File: src/rtl/cmac_accumulator.sv
// rtl/cmac_accumulator.sv - sums N_TERMS complex S3.4 products into one saturated QFT amplitude
// Two-state ACCUM/OUT machine; products are accepted only in ACCUM, results are held in OUT.
module cmac_accumulator #(
  parameter int TOTAL_WIDTH = 8,
  parameter int FRAC_WIDTH  = 4,
  parameter int N_TERMS     = 4,
  parameter int GUARD_BITS  = 3
) (
  input  logic                       clk,
  input  logic                       rst,
  input  logic                       flush,
  input  logic                       in_valid,
  output logic                       in_ready,
  input  logic [TOTAL_WIDTH-1:0]     in_pr,
  input  logic [TOTAL_WIDTH-1:0]     in_pi,
  output logic                       out_valid,
  input  logic                       out_ready,
  output logic [TOTAL_WIDTH-1:0]     out_re,
  output logic [TOTAL_WIDTH-1:0]     out_im,
  output logic [$clog2(N_TERMS)-1:0] out_row,
  output logic                       out_last,
  output logic                       sat_flag
);

  localparam int AW = TOTAL_WIDTH + GUARD_BITS;
  localparam int RW = $clog2(N_TERMS);
  localparam logic [RW-1:0] LAST = RW'(N_TERMS - 1);
  localparam logic signed [AW-1:0] SMAX = AW'((2 ** (TOTAL_WIDTH - 1)) - 1);
  localparam logic signed [AW-1:0] SMIN = ~SMAX;

  typedef enum logic {ACCUM, OUT} state_t;

  state_t                 state;
  logic signed [AW-1:0]   acc_re, acc_im;
  logic signed [AW-1:0]   sum_re, sum_im;
  logic [RW-1:0]          term_cnt, row_cnt;
  logic [TOTAL_WIDTH:0]   sat_re, sat_im;
  logic                   accept;

  // Operands stay in S3.4 throughout; the fraction width only documents the format.
  logic frac_unused;
  assign frac_unused = (FRAC_WIDTH > 0);

  function automatic logic [TOTAL_WIDTH:0] saturate(input logic signed [AW-1:0] v);
    if (v > SMAX)      return {1'b1, SMAX[TOTAL_WIDTH-1:0]};
    else if (v < SMIN) return {1'b1, SMIN[TOTAL_WIDTH-1:0]};
    else               return {1'b0, v[TOTAL_WIDTH-1:0]};
  endfunction

  always_comb begin
    sum_re = acc_re + $signed({{GUARD_BITS{in_pr[TOTAL_WIDTH-1]}}, in_pr});
    sum_im = acc_im + $signed({{GUARD_BITS{in_pi[TOTAL_WIDTH-1]}}, in_pi});
    sat_re = saturate(sum_re);
    sat_im = saturate(sum_im);
  end

  assign accept   = in_valid && in_ready;
  assign out_row  = row_cnt;
  assign out_last = out_valid && (row_cnt == LAST);

  always_ff @(posedge clk) begin
    if (rst) begin
      state     <= ACCUM;
      acc_re    <= '0;
      acc_im    <= '0;
      term_cnt  <= '0;
      row_cnt   <= '0;
      in_ready  <= 1'b1;
      out_valid <= 1'b0;
      out_re    <= '0;
      out_im    <= '0;
      sat_flag  <= 1'b0;
    end else if (flush) begin
      // out_re/out_im keep stale data; out_valid low makes it meaningless.
      state     <= ACCUM;
      acc_re    <= '0;
      acc_im    <= '0;
      term_cnt  <= '0;
      row_cnt   <= '0;
      in_ready  <= 1'b1;
      out_valid <= 1'b0;
    end else begin
      case (state)
        ACCUM: begin
          if (accept) begin
            if (term_cnt == LAST) begin
              out_re    <= sat_re[TOTAL_WIDTH-1:0];
              out_im    <= sat_im[TOTAL_WIDTH-1:0];
              sat_flag  <= sat_re[TOTAL_WIDTH] | sat_im[TOTAL_WIDTH];
              acc_re    <= '0;
              acc_im    <= '0;
              term_cnt  <= '0;
              out_valid <= 1'b1;
              in_ready  <= 1'b0;
              state     <= OUT;
            end else begin
              acc_re   <= sum_re;
              acc_im   <= sum_im;
              term_cnt <= term_cnt + 1'b1;
            end
          end
        end
        OUT: begin
          if (out_ready) begin
            row_cnt   <= (row_cnt == LAST) ? '0 : row_cnt + 1'b1;
            out_valid <= 1'b0;
            in_ready  <= 1'b1;
            state     <= ACCUM;
          end
        end
        default: state <= ACCUM;
      endcase
    end
  end

endmodule

File: config.mk
export PLATFORM = asap7
export DESIGN_NAME = cmac_accumulator
export DESIGN_NICKNAME = d
export VERILOG_FILES = /design/src/rtl/cmac_accumulator.sv
export SDC_FILE = /design/constraint.sdc
export NUM_CORES = 1
export LEC_CHECK = 0
export BUFFER_PORTS_ARGS = -buffer_cell BUFx4_ASAP7_75t_R
export CAP_MARGIN = 0
export CORE_MARGIN = 0.75
export CORE_UTILIZATION = 55
export CORNER = BC
export CTS_CLUSTER_SIZE = 16
export DETAILED_ROUTE_END_ITERATION = 10
export HOLD_SLACK_MARGIN = 5.0
export PLACE_DENSITY = 0.75
export SLEW_MARGIN = 20
export SYNTH_ARGS = -nofsm -noshare
export SYNTH_HDL_FRONTEND = slang
export SYNTH_SLANG_ARGS = --single-unit
File: constraint.sdc
# times in ps, capacitances in fF
create_clock -name clk -period 349 [get_ports clk]
set_input_delay 34.9 -clock clk [delete_from_list [all_inputs] [get_ports clk]]
set_output_delay 34.9 -clock clk [all_outputs]
set_load 1 [all_outputs]
# Word level (Yosys, flattened, before mapping)

Index checks and enable logic that the tools add are counted.

Register bits: 46
Bits in latches: 0
Bits in writable memories: 0
Memory bits (read-only): 0
Bits of input ports: 21
Output and inout port bits: 22
Word-level logic and storage cells: 53
Memories kept: 0

Add/sub/neg operators: 4
Multipliers: 0
Divide/modulo/power cells: 0
Order comparisons: 4
Equality and inequality tests: 5
Shift operators: 0
Mux-type cells: 20
Bitwise operators: 3
Reductions and logical operators: 7

Operators by type and width:

| kind                  | number |
|---|---|
| $mux W9               | 4 |
| $add A11 B8 Y11       | 2 |
| $gt A11 B8 Y1 const B | 2 |
| $lt A11 B8 Y1 const B | 2 |
| $mux W11              | 2 |
| $mux W1               | 9 |
| $ne A2 B2 Y1 const B  | 3 |
| $pmux W1 S2           | 3 |
| $add A2 B1 Y2 const B | 2 |
| $eq A2 B2 Y1 const B  | 2 |
| $mux W2               | 2 |
| $reduce_and A2 Y1     | 2 |
| $reduce_and A4 Y1     | 1 |
| $reduce_and A3 Y1     | 1 |
| $logic_and A1 B1 Y1   | 2 |
| $not A1 Y1            | 2 |
| $reduce_or A2 Y1      | 1 |
| $or A1 B1 Y1          | 1 |

# Logic depth before layout (Yosys ltp)

Gate-level depths: netlist (run 1).

Word-level depth: 5
Mapped depth: 13

# Least setup slack after synthesis (run 1)

No wires, ideal clock.

Path type: reg-to-reg
Start point: reg acc_im[0]
End point: reg sat_flag
Arrival time: 287.2 ps
Data required time: 333.9 ps
Path slack: 46.7 ps
Stages on the path, launching flop included: 14
Buffers on the path: 0
Clock period less this slack: 302.3 ps
Cell sequence: DFFHQNx1 > INVx1 > AND2x2 > FAx1 > INVx1 > MAJx2 > AO221x2 > AO32x1 > NAND2x1 > OA21x2 > XNOR2x2 > AO31x2 > NAND2x1 > OA31x2

Cells in the longest elaborated chain, start to end: 5

Ends and longest elaborated chain:

| what                   | RTL line | text |
|---|---|---|
| from (decl)            | 34       | `logic signed [AW-1:0] acc_re, acc_im;` |
| from (signal assigned) | 98       | `acc_im <= sum_im;` |
| $add A11 B8 Y11 (*)    | 52       | `sum_im = acc_im + $signed({{GUARD_BITS{in_pi[TOTAL_WIDTH-1]}}, in_pi});` |
| $lt A11 B8 Y1          | 46       | `else if (v < SMIN) return {1'b1, SMIN[TOTAL_WIDTH-1:0]};` |
| $mux W9                | 46       |  |
| $mux W9 (*)            | 45       | `if (v > SMAX) return {1'b1, SMAX[TOTAL_WIDTH-1:0]};` |
| $or A1 B1 Y1 (*)       | 89       | `sat_flag <= sat_re[TOTAL_WIDTH] \| sat_im[TOTAL_WIDTH];` |
| to (signal assigned)   | 89       |  |
| to (decl)              | 22       | `output logic sat_flag` |

Every way passes the cells marked *; elsewhere a longest branch is shown, timed or not.
A chain may end at the register's enable or synchronous reset.

# Final worst setup path (run 1)

Ends and elaborated chain as after synthesis.

==> metrics.txt, run 1 <==
number of DRC violations after detailed-routing iteration 0 between 80 and 90; internal power of the cells around 330 uW; peak ir drop on the vdd network 0.003356 V; half-perimeter wire length after placement 635.3 um; #FFs+latches synth 46; CTS HTree Levels 2; post-synth cell types 43; register area share after synthesis 0.2756; cell types with the largest area share after synthesis DFFHQNx1 28%, XNOR2x2 8.6%, AND2x2 6.7%; maximum root-to-sink buffer count 2; Mapped Nets between 300 and 400; DR WL/cell about 1.8 um; top achievable clock speed between 3000 and 4000 MHz; normalized max-slew margin 0.5968; Gate Count Post-Synth 373; sum of overflow across all layers after global routing 0; total wire length 844 um; die footprint 118.9 um^2; drc violations 0; number of iterations in the first detailed-routing pass 2; final critical-path required period 311.7 ps; Lkg Pwr 0.03536 uW; Diodes inserted 0; top library cells by usage in the layout, fill and taps aside 50 x INVx1, 46 x DFFHQNx1, 42 x BUFx4, 37 x AND2x2, 26 x XNOR2x2; global-route wire length before repair about 1400 um; Flop pwr share 0.443; number of global-route vias before repair 3171; Final Hold Viols 0; largest net degree at the start of global routing 27; RSZ-0062 raised after global routing no; Clk Tree Root Cell BUFx2; CTS tree done; Nets 430; Global Route Usage Sum 0.08942; CP Capture Type flop; post-route ant nets 0; Gates resized, CTS repair 0; critical path arrival 348 ps; commonest non-fill, non-tap cell in the layout INVx1; RD Place Congestion roughly 0.52; type of the tightest min-delay check input port to flop; worst reg-to-reg path cell count 13; worst-case clock skew 4.220 ps; crit path from acc_im[0]; r2r endpoint sat_flag; Mapped Area 48.67 um^2; worst-case register-to-register setup slack 37 ps; Detail Route M3 WL 435 um; CP endpoint sat_flag; detailed-route via count 3250; total negative slack 0 ps; power share of the combinational group 0.280; hold bufs inserted after CTS 0; Reg-to-Reg Start acc_im[0]; number of fill cells 473; count of input and output buffers 42; ratio of cells with drive above 1 in the final layout 0.4265; routed via count divided by cell count around 6.8; YS warnings 1; starting density of the core 0.5642; outcome finished, final reports clean; Rows 34; crit share post-route 0.8930; largest fanout on the critical path 8; cts bufs inserted 5; Worst-Skew Late Latency ~42 ps; clock edge transition at the registers on the reported setup and hold paths 32 ps; Post-Route Hold Slack approximately 15 ps; io pins 43; Post-CTS Repair Setup Buffers 0; M2 wire length 345 um; Layout Area Growth over Synthesis 12.01%; Die H around 11 um; die width 10.91 um; startpoint-to-endpoint class of the critical path flop to flop; average instance area after synthesis 0.1305 um^2; placeable core region between 80 and 90 um^2; clock network power share 0.277; Critical Path RT 385 ps; clock sink total 46; Psw roughly 140 uW; final count of pins violating max slew 0; final setup violation count 0; cell type contributing the most total cell area after synthesis DFFHQNx1; Switching Fraction 0.2957; startpoint types flop; Placed Instance Area 53.57 um^2; transition time at the pin with the least slew margin ~130 ps; Max-cap violations 0; fin area 54.51 um^2; power density normalized to cell area 8707 nW/um^2; M4 routed wirelength 45 um; top-area cell type share of the netlist area 0.2756
## cells in the mapped netlist, drive strengths merged
cell type,n
INV,59
OAI22,13
AND4,3
AO22,14
MAJ,5
AO32,3
AO31,4
BUF,17
NOR3,1
AO221,5
AO21,16
OA21,8
OA211,9
OR4,3
OA31,3
AOI21,2
FA,2
OR2,8
AND3,9
AND2,38
OAI21,5
XNOR2,32
AOI221,10
AOI22,3
OR3,7
AOI211,6
NOR2,9
DFFHQN,46
XOR2,8
NAND2,25
## cell type report
| class | count | area (um^2) | area share |
|---|---|---|---|
| Multi-Input combinational cell | 251 | 30.97 | 0.5681 |
| Sequential cell | 46 | 13.41 | 0.2461 |
| Timing Repair Buffer | 44 | 4.461 | 0.08184 |
| Inverter | 59 | 2.741 | 0.05028 |
| Tap cell | 68 | 1.983 | 0.03637 |
| Clock buffer | 7 | 0.8748 | 0.01605 |
| Clock inverter | 1 | 0.07290 | 0.001337 |
## worst min-delay path by stage
stage / depth (start not counted) / to / start / slack, ps
6_report: 2 / out_re[1] / rst / 15
5_1_grt: 2 / out_re[3] / rst / 14
4_1_cts: 2 / out_re[1] / rst / 14
3_5_place_dp: 1 / out_re[4] / out_re[4] / 41
3_3_place_gp: 1 / out_re[3] / out_re[3] / 40
2_1_floorplan: 1 / out_re[2] / out_re[2] / 39
## routing by layer
layer  GRT usage  part of all wire  vias up
M7             0                 0        -
M6             0                 0        0
M5       0.01985             0.021        0
M4       0.01706             0.053       26
M3        0.1868              0.52      137
M2        0.2069              0.41     1769
M1             -                 -     1318
## power groups by stage
stage	combinational, uW	clock [uW]	sequential, uW
6_report	133	131	210
5_1_grt	139	138	211
4_1_cts	133	132	210
3_5_place_dp	133	0	218
3_3_place_gp	132	0	218
2_1_floorplan	116	0	216
## cells by family (layout without fill, tap and decap cells)
family | after synthesis | count (layout) | synth area share
compound gates | 101 | 101 | 0.2882
buf+inv | 76 | 111 | 0.08808
simple gates | 103 | 103 | 0.1920
xor+xnor | 40 | 40 | 0.1342
fa+ha+maj | 7 | 7 | 0.02187
flops | 46 | 46 | 0.2756
## registers in the layout, indices dropped and copies added, names as in the netlist
register	flops
term_cnt	2
out_valid	1
out_im	8
out_re	8
state	1
in_ready	1
out_row	2
acc_re	11
acc_im	11
sat_flag	1
## critical path, stage by stage, from the launching register on
cell and delay (ps):
DFFHQNx1 45, INVx1 13, AND2x2 19, FAx1 20
INVx1 11, MAJx2 22, AO221x2 30, AO32x1 26
NAND2x1 11, OA21x2 20, XNOR2x2 28, AO31x2 26
NAND2x1 14, OA31x2 20
## metrics by stage
| stage | utilization | instances | power, uW | setup WS, ps |
|---|---|---|---|---|
| final | 0.6320 | 476 | 474.6 | 37.34 |
| after detailed placement | 0.6210 | 468 | 350.7 | 35.14 |
| after global placement | 0.6210 | 468 | 349.9 | 38.57 |
| after floorplan | - | 373 | 332.4 | 46.70 |
| after global routing | 0.6320 | 476 | 488.2 | 20.23 |
| after CTS | 0.6320 | 476 | 475.6 | 36.64 |
(Power assumes the default switching activity.)
==> inputs of run 2 (changes only) <==
CAP_MARGIN = unset   (was 0)
PLACE_DENSITY = unset   (was 0.75)
PLACE_DENSITY_LB_ADDON = 0.12   (was unset)
==> run 2 against run 1 <==
Compared with the run above:
- fmax is 1.9% lower
- total power is 4.7% higher
- clock skew is 0.35 ps higher
- sequential share of layout area hardly changed
- worst setup slack worse by 6.2 ps
==> metrics.txt, run 2 (synthesis gave the netlist of run 1 again) <==
outcome finished, final reports clean; largest fanout on the critical path 8 (unchanged); Psw 145.6 uW (+3.8%); Post-CTS Repair Setup Buffers 0 (unchanged); normalized max-slew margin 0.6027 (+0.005888); largest net degree at the start of global routing 27 (unchanged); Critical Path RT 384 ps (about the same); CTS tree done; startpoint-to-endpoint class of the critical path flop to flop; Global Route Usage Sum 0.09096 (+0.001546); critical path arrival 353 ps (+5 ps); transition time at the pin with the least slew margin 127.2 ps (-1.884 ps); DR WL/cell 1.792 um (+1.0%); multi-input combinational cell area 30.97 um^2 (unchanged); RSZ-0062 raised after global routing no; starting density of the core 0.5642 (unchanged); Rows 34 (unchanged); number of iterations in the first detailed-routing pass 4 (+2); power share of the combinational group 0.265 (-0.015); Final Hold Viols 0 (unchanged); io pins 43 (unchanged); Worst-Skew Late Latency 43 ps (about the same); global-route wire length before repair 1437 um (+0.98%); half-perimeter wire length after placement 647.4 um (+1.9%); routed via count divided by cell count 6.888 (+0.89%); Clk Tree Root Cell BUFx2; RD Place Congestion 0.5354 (+2.1%); ratio of cells with drive above 1 in the final layout 0.4251 (-0.001409); Max-cap violations 0 (unchanged); CTS HTree Levels 2 (unchanged); top library cells by usage in the layout, fill and taps aside 50 x INVx1, 46 x DFFHQNx1, 42 x BUFx4, 37 x AND2x2, 26 x XNOR2x2; type of the tightest min-delay check input port to flop; placeable core region 86.26 um^2 (unchanged); Gates resized, CTS repair 0 (unchanged); peak ir drop on the vdd network 0.002665 V (-21%); final count of pins violating max slew 0 (unchanged); drc violations 0 (unchanged); die width 10.91 um (unchanged); number of DRC violations after detailed-routing iteration 0 53 (-39%); crit share post-route 0.9106 (+0.01764); number of fill cells 484 (+2.3%); power density normalized to cell area 9100 nW/um^2 (+4.5%); Post-Route Hold Slack 13.78 ps (-1.129 ps); number of non-filler instances in the completed layout 475 (-0.21%); Register Area 13.41 um^2 (unchanged); Lkg Pwr 0.03545 uW (+0.23%); Detail Route M3 WL 434 um (-0.23%); maximum root-to-sink buffer count 2 (unchanged); detailed-route via count 3272 (+0.68%); commonest non-fill, non-tap cell in the layout INVx1; Diodes inserted 0 (unchanged); die footprint 118.9 um^2 (unchanged); startpoint types flop; total power of the final layout 497.0 uW (+4.7%); Nets 429 (-0.23%); top achievable clock speed 3147 MHz (-1.9%); total wire length 851 um (+0.83%); largest registers in the final layout acc_im (11), acc_re (11); Die H 10.91 um (unchanged); cell count after placement 467 (-0.21%); clock edge transition at the registers on the reported setup and hold paths 35 ps (+3 ps); number of global-route vias before repair 3127 (-1.4%); internal power of the cells 351.4 uW (+5.1%); count of input and output buffers 42 (unchanged); worst-case clock skew 4.566 ps (+0.3459 ps); final setup violation count 0 (unchanged); Flop pwr share 0.425 (-0.018); Layout Area Growth over Synthesis 12.22%; post-route ant nets 0 (unchanged); total negative slack 0 ps (unchanged); sum of overflow across all layers after global routing 0 (unchanged); hold bufs inserted after CTS 0 (unchanged); final critical-path required period 317.8 ps (+6.157 ps); M2 wire length 346 um (+0.29%); clock sink total 46 (unchanged); CP Capture Type flop; M4 routed wirelength 45 um (unchanged); clock network power share 0.310 (+0.033); cts bufs inserted 5 (unchanged); Switching Fraction 0.2930 (-0.002645)
-- run 2: layer usage --
metal  vias up  share of wire  track usage
M1        1312              -            -
M7           -              0            0
M3         135           0.51       0.1919
M2        1791           0.41       0.2051
M6           0              0            0
M5           0          0.029      0.02403
M4          34          0.053      0.01673
-- run 2: cell type report --
| type | count | area share |
|---|---|---|
| Clock buffer | 7 | 0.01895 |
| Clock inverter | 1 | 0.001869 |
| Inverter | 59 | 0.05019 |
| Multi-Input combinational cell | 251 | 0.5670 |
| Sequential cell | 46 | 0.2456 |
| Tap cell | 68 | 0.03631 |
| Timing Repair Buffer | 43 | 0.08009 |
-- run 2: per-stage QoR --
stage               setup WS (ps)  area (um^2)  utilization
CTS                         30.15        54.62       0.6332
global placement            37.98        53.48       0.6200
finish                      31.19        54.62       0.6332
detailed placement          32.45        53.48       0.6200
floorplan                   46.70        48.67            -
global route                20.34        54.62       0.6332
-- run 2: worst max-delay path, cell delays in order, from the launching register on --
cell	delay (ps)
DFFHQNx1	46
INVx1	14
AND2x2	19
FAx1	21
INVx1	11
MAJx2	22
AO221x2	30
AO32x1	25
NAND2x1	11
OA21x2	20
XNOR2x2	28
AO31x2	26
NAND2x1	14
OA31x2	20
-- run 2: power groups by stage --
stage / clock (uW) / sequential (uW) / combinational, uW
2_1_floorplan: 0 / 216 / 116
3_3_place_gp: 0 / 219 / 131
3_5_place_dp: 0 / 219 / 132
4_1_cts: 155 / 211 / 132
5_1_grt: 160 / 212 / 138
6_report: 154 / 211 / 132
-- run 2: path summary, 6_finish.rpt --
kind	depth (start not counted)	slack, ps	end	start
worst max-delay path	13	31	sat_flag	acc_im[0]
worst min-delay path	2	14	out_re[4]	rst
worst max register to register	13	31	sat_flag	acc_im[0]
worst min register to register	1	42	out_re[2]	out_re[2]
==> inputs of run 3 (changes only) <==
RECOVER_POWER = 100   (was unset)
==> run 3 against run 2 <==
Compared with the run above:
- fmax down 0.72%
- via count up 0.18%
- flip-flop and latch count unchanged
- cell area down 0.16%
- routed wire length up 0.12%
- clock skew up 0.11 ps
- sequential share of layout area about the same
- register-to-register slack worse by 2 ps
- die area unchanged
==> metrics.txt, run 3 (synthesis gave the netlist of run 1 again) <==
Lkg Pwr 0.03530 uW (-0.42%); io pins 43 (unchanged); peak ir drop on the vdd network 0.002661 V (-0.18%); Worst Min Path Start out_ready; Global Route Usage Sum 0.09096 (unchanged); worst-case clock skew 4.674 ps (+0.1077 ps); Clk Tree Root Cell BUFx2; final setup violation count 0 (unchanged); power share of the combinational group 0.265 (about the same); count of input and output buffers 42 (unchanged); Nets 429 (unchanged); detailed-route via count 3278 (+0.18%); type of the tightest min-delay check input port to flop; cells along the critical path INVx1 -> AND2x2 -> FAx1 -> INVx1 -> MAJx2 -> AO221x1 -> AO32x1 -> NAND2x1 -> OA21x2 -> XNOR2x2 -> AO31x2 -> NAND2x1 -> OA31x2; Gates resized, CTS repair 0 (unchanged); top achievable clock speed 3124 MHz (-0.72%); CP Capture Type flop; Worst-Skew Late Latency 43 ps (about the same); Die H 10.91 um (unchanged); M4 usage in global routing 0.01673 (unchanged); Post-CTS Repair Setup Buffers 0 (unchanged); r2r endpoint sat_flag; maximum root-to-sink buffer count 2 (unchanged); global routing usage on M3 0.1919 (unchanged); clock edge transition at the registers on the reported setup and hold paths 36 ps (about the same); sum of overflow across all layers after global routing 0 (unchanged); final count of pins violating max slew 0 (unchanged); logic depth of the worst path, buffers included 13 (unchanged); total negative slack 0 ps (unchanged); hold bufs inserted after CTS 0 (unchanged); die width 10.91 um (unchanged); Final Hold Viols 0 (unchanged); ratio of cells with drive above 1 in the final layout 0.4177 (-0.007371); RSZ-0062 raised after global routing no; internal power of the cells 350.9 uW (-0.14%); half-perimeter wire length after placement 647.4 um (unchanged); global-route wire length before repair 1437 um (unchanged); worst reg-to-reg path cell count 13 (unchanged); crit share post-route 0.9172 (+0.006591); Final Worst Setup Slack 28.89 ps (-2.300 ps); outcome finished, final reports clean; power density normalized to cell area 9107 nW/um^2 (about the same); Critical Path RT 384 ps (about the same); number of buffers and inverters on the critical path 2 (unchanged); number of global-route vias before repair 3127 (unchanged); Psw 145.7 uW (about the same); crit path from acc_im[0]; commonest non-fill, non-tap cell in the layout INVx1; post-placement worst setup slack 32.45 ps (unchanged); die footprint 118.9 um^2 (unchanged); library cell contributing the largest single delay on the critical path DFFHQNx1; CTS tree done; placeable core region 86.26 um^2 (unchanged); largest net degree at the start of global routing 27 (unchanged); Switching Fraction 0.2934 (+0.0003553); drc violations 0 (unchanged); number of DRC violations after detailed-routing iteration 0 49 (-7.5%); clock network power share 0.310 (about the same); multi-input combinational cell area 30.92 um^2 (-0.14%); cell type group with the largest total delay on the critical path compound AO/OA/AOI/OAI gates; Reg-to-Reg Start acc_im[0]; starting density of the core 0.5642 (unchanged); Layout Area Growth over Synthesis 12.04%; Diodes inserted 0 (unchanged); RD Place Congestion 0.5354 (unchanged); routed via count divided by cell count 6.901 (+0.18%); number of iterations in the first detailed-routing pass 4 (unchanged); largest fanout on the critical path 8 (unchanged); Max-cap violations 0 (unchanged); final critical-path required period 320.1 ps (+2.300 ps); clock sink total 46 (unchanged); top library cells by usage in the layout, fill and taps aside 50 x INVx1, 46 x DFFHQNx1, 41 x BUFx4, 37 x AND2x2, 26 x XNOR2x2; post-route ant nets 0 (unchanged); worst-case register-to-register setup slack 29 ps (-2 ps); startpoint-to-endpoint class of the critical path flop to flop; Register Area 13.41 um^2 (unchanged); DR WL/cell 1.794 um (+0.12%); startpoint types flop; CTS HTree Levels 2 (unchanged); Global Route M2 Usage 0.2051 (unchanged); critical path arrival 355 ps (+2 ps); Flop pwr share 0.425 (about the same); total wire length 852 um (+0.12%); CP endpoint sat_flag; largest registers in the final layout acc_im (11), acc_re (11); grt peak-use layer M2; transition time at the pin with the least slew margin 129.2 ps (+2.062 ps); peak per-stage delay on the critical path 46 ps (about the same); number of fill cells 488 (+0.83%); cts bufs inserted 5 (unchanged); Rows 34 (unchanged); normalized max-slew margin 0.5962 (-0.006445)
-- run 3: cell count changes in the layout (fill, tap and decap cells not counted) --
cell     change
AO221x2      -1
AO221x1      +1
AND4x2       -1
BUFx4        -1
BUFx3        -1
AND4x1       +1
BUFx2        +2
OR3x2        -1
OR3x1        +1
-- run 3: final cells by class --
class                           instances  area share
Multi-Input combinational cell        251      0.5671
Sequential cell                        46      0.2460
Timing Repair Buffer                   43     0.07941
Inverter                               59     0.05027
Tap cell                               68     0.03636
Clock buffer                            7     0.01898
Clock inverter                          1    0.001872
-- run 3: tightest hold or removal path, delay by kind of cell --
| family | cells | cell delay, ps |
|---|---|---|
| AO/OA/AOI/OAI | 1 | 15 |
| buffers and inverters | 1 | 16 |
| AND/OR/NAND/NOR | 1 | 6 |
-- run 3: worst min path at each step --
stage                 to  slack, ps  depth (start not counted)
2_1_floorplan  out_re[2]         39                          1
3_3_place_gp   out_re[2]         41                          1
3_5_place_dp   out_re[3]         40                          1
4_1_cts        out_re[4]         12                          2
5_1_grt            state         13                          3
6_report           state         15                          3
-- run 3: through the flow --
step           cell area, um^2  power [uW]  utilization  std cells  hold WS (ps)
3_3_place_gp             53.48       350.0       0.6200        467         40.69
4_1_cts                  54.62       497.9       0.6332        475         12.09
5_1_grt                  54.53       509.2       0.6322        475         12.63
3_5_place_dp             53.48       350.6       0.6200        467         40.26
2_1_floorplan            48.67       332.4            -        373         39.04
6_report                 54.53       496.6       0.6322        475         14.59
-- run 3: power by group through the flow --
stage               combinational (uW)  clock (uW)  sequential (uW)
finish                             131         154              211
global route                       137         160              212
CTS                                132         155              211
detailed placement                 132           0              219
global placement                   131           0              219
floorplan                          116           0              216
-- run 3: layer usage --
layer / part of all wire / wire length, um / vias to the layer above
M7: 0 / 0 / -
M6: 0 / 0 / 0
M5: 0.028 / 24 / 0
M4: 0.055 / 47 / 33
M3: 0.51 / 435 / 142
M2: 0.40 / 345 / 1791
M1: - / - / 1312
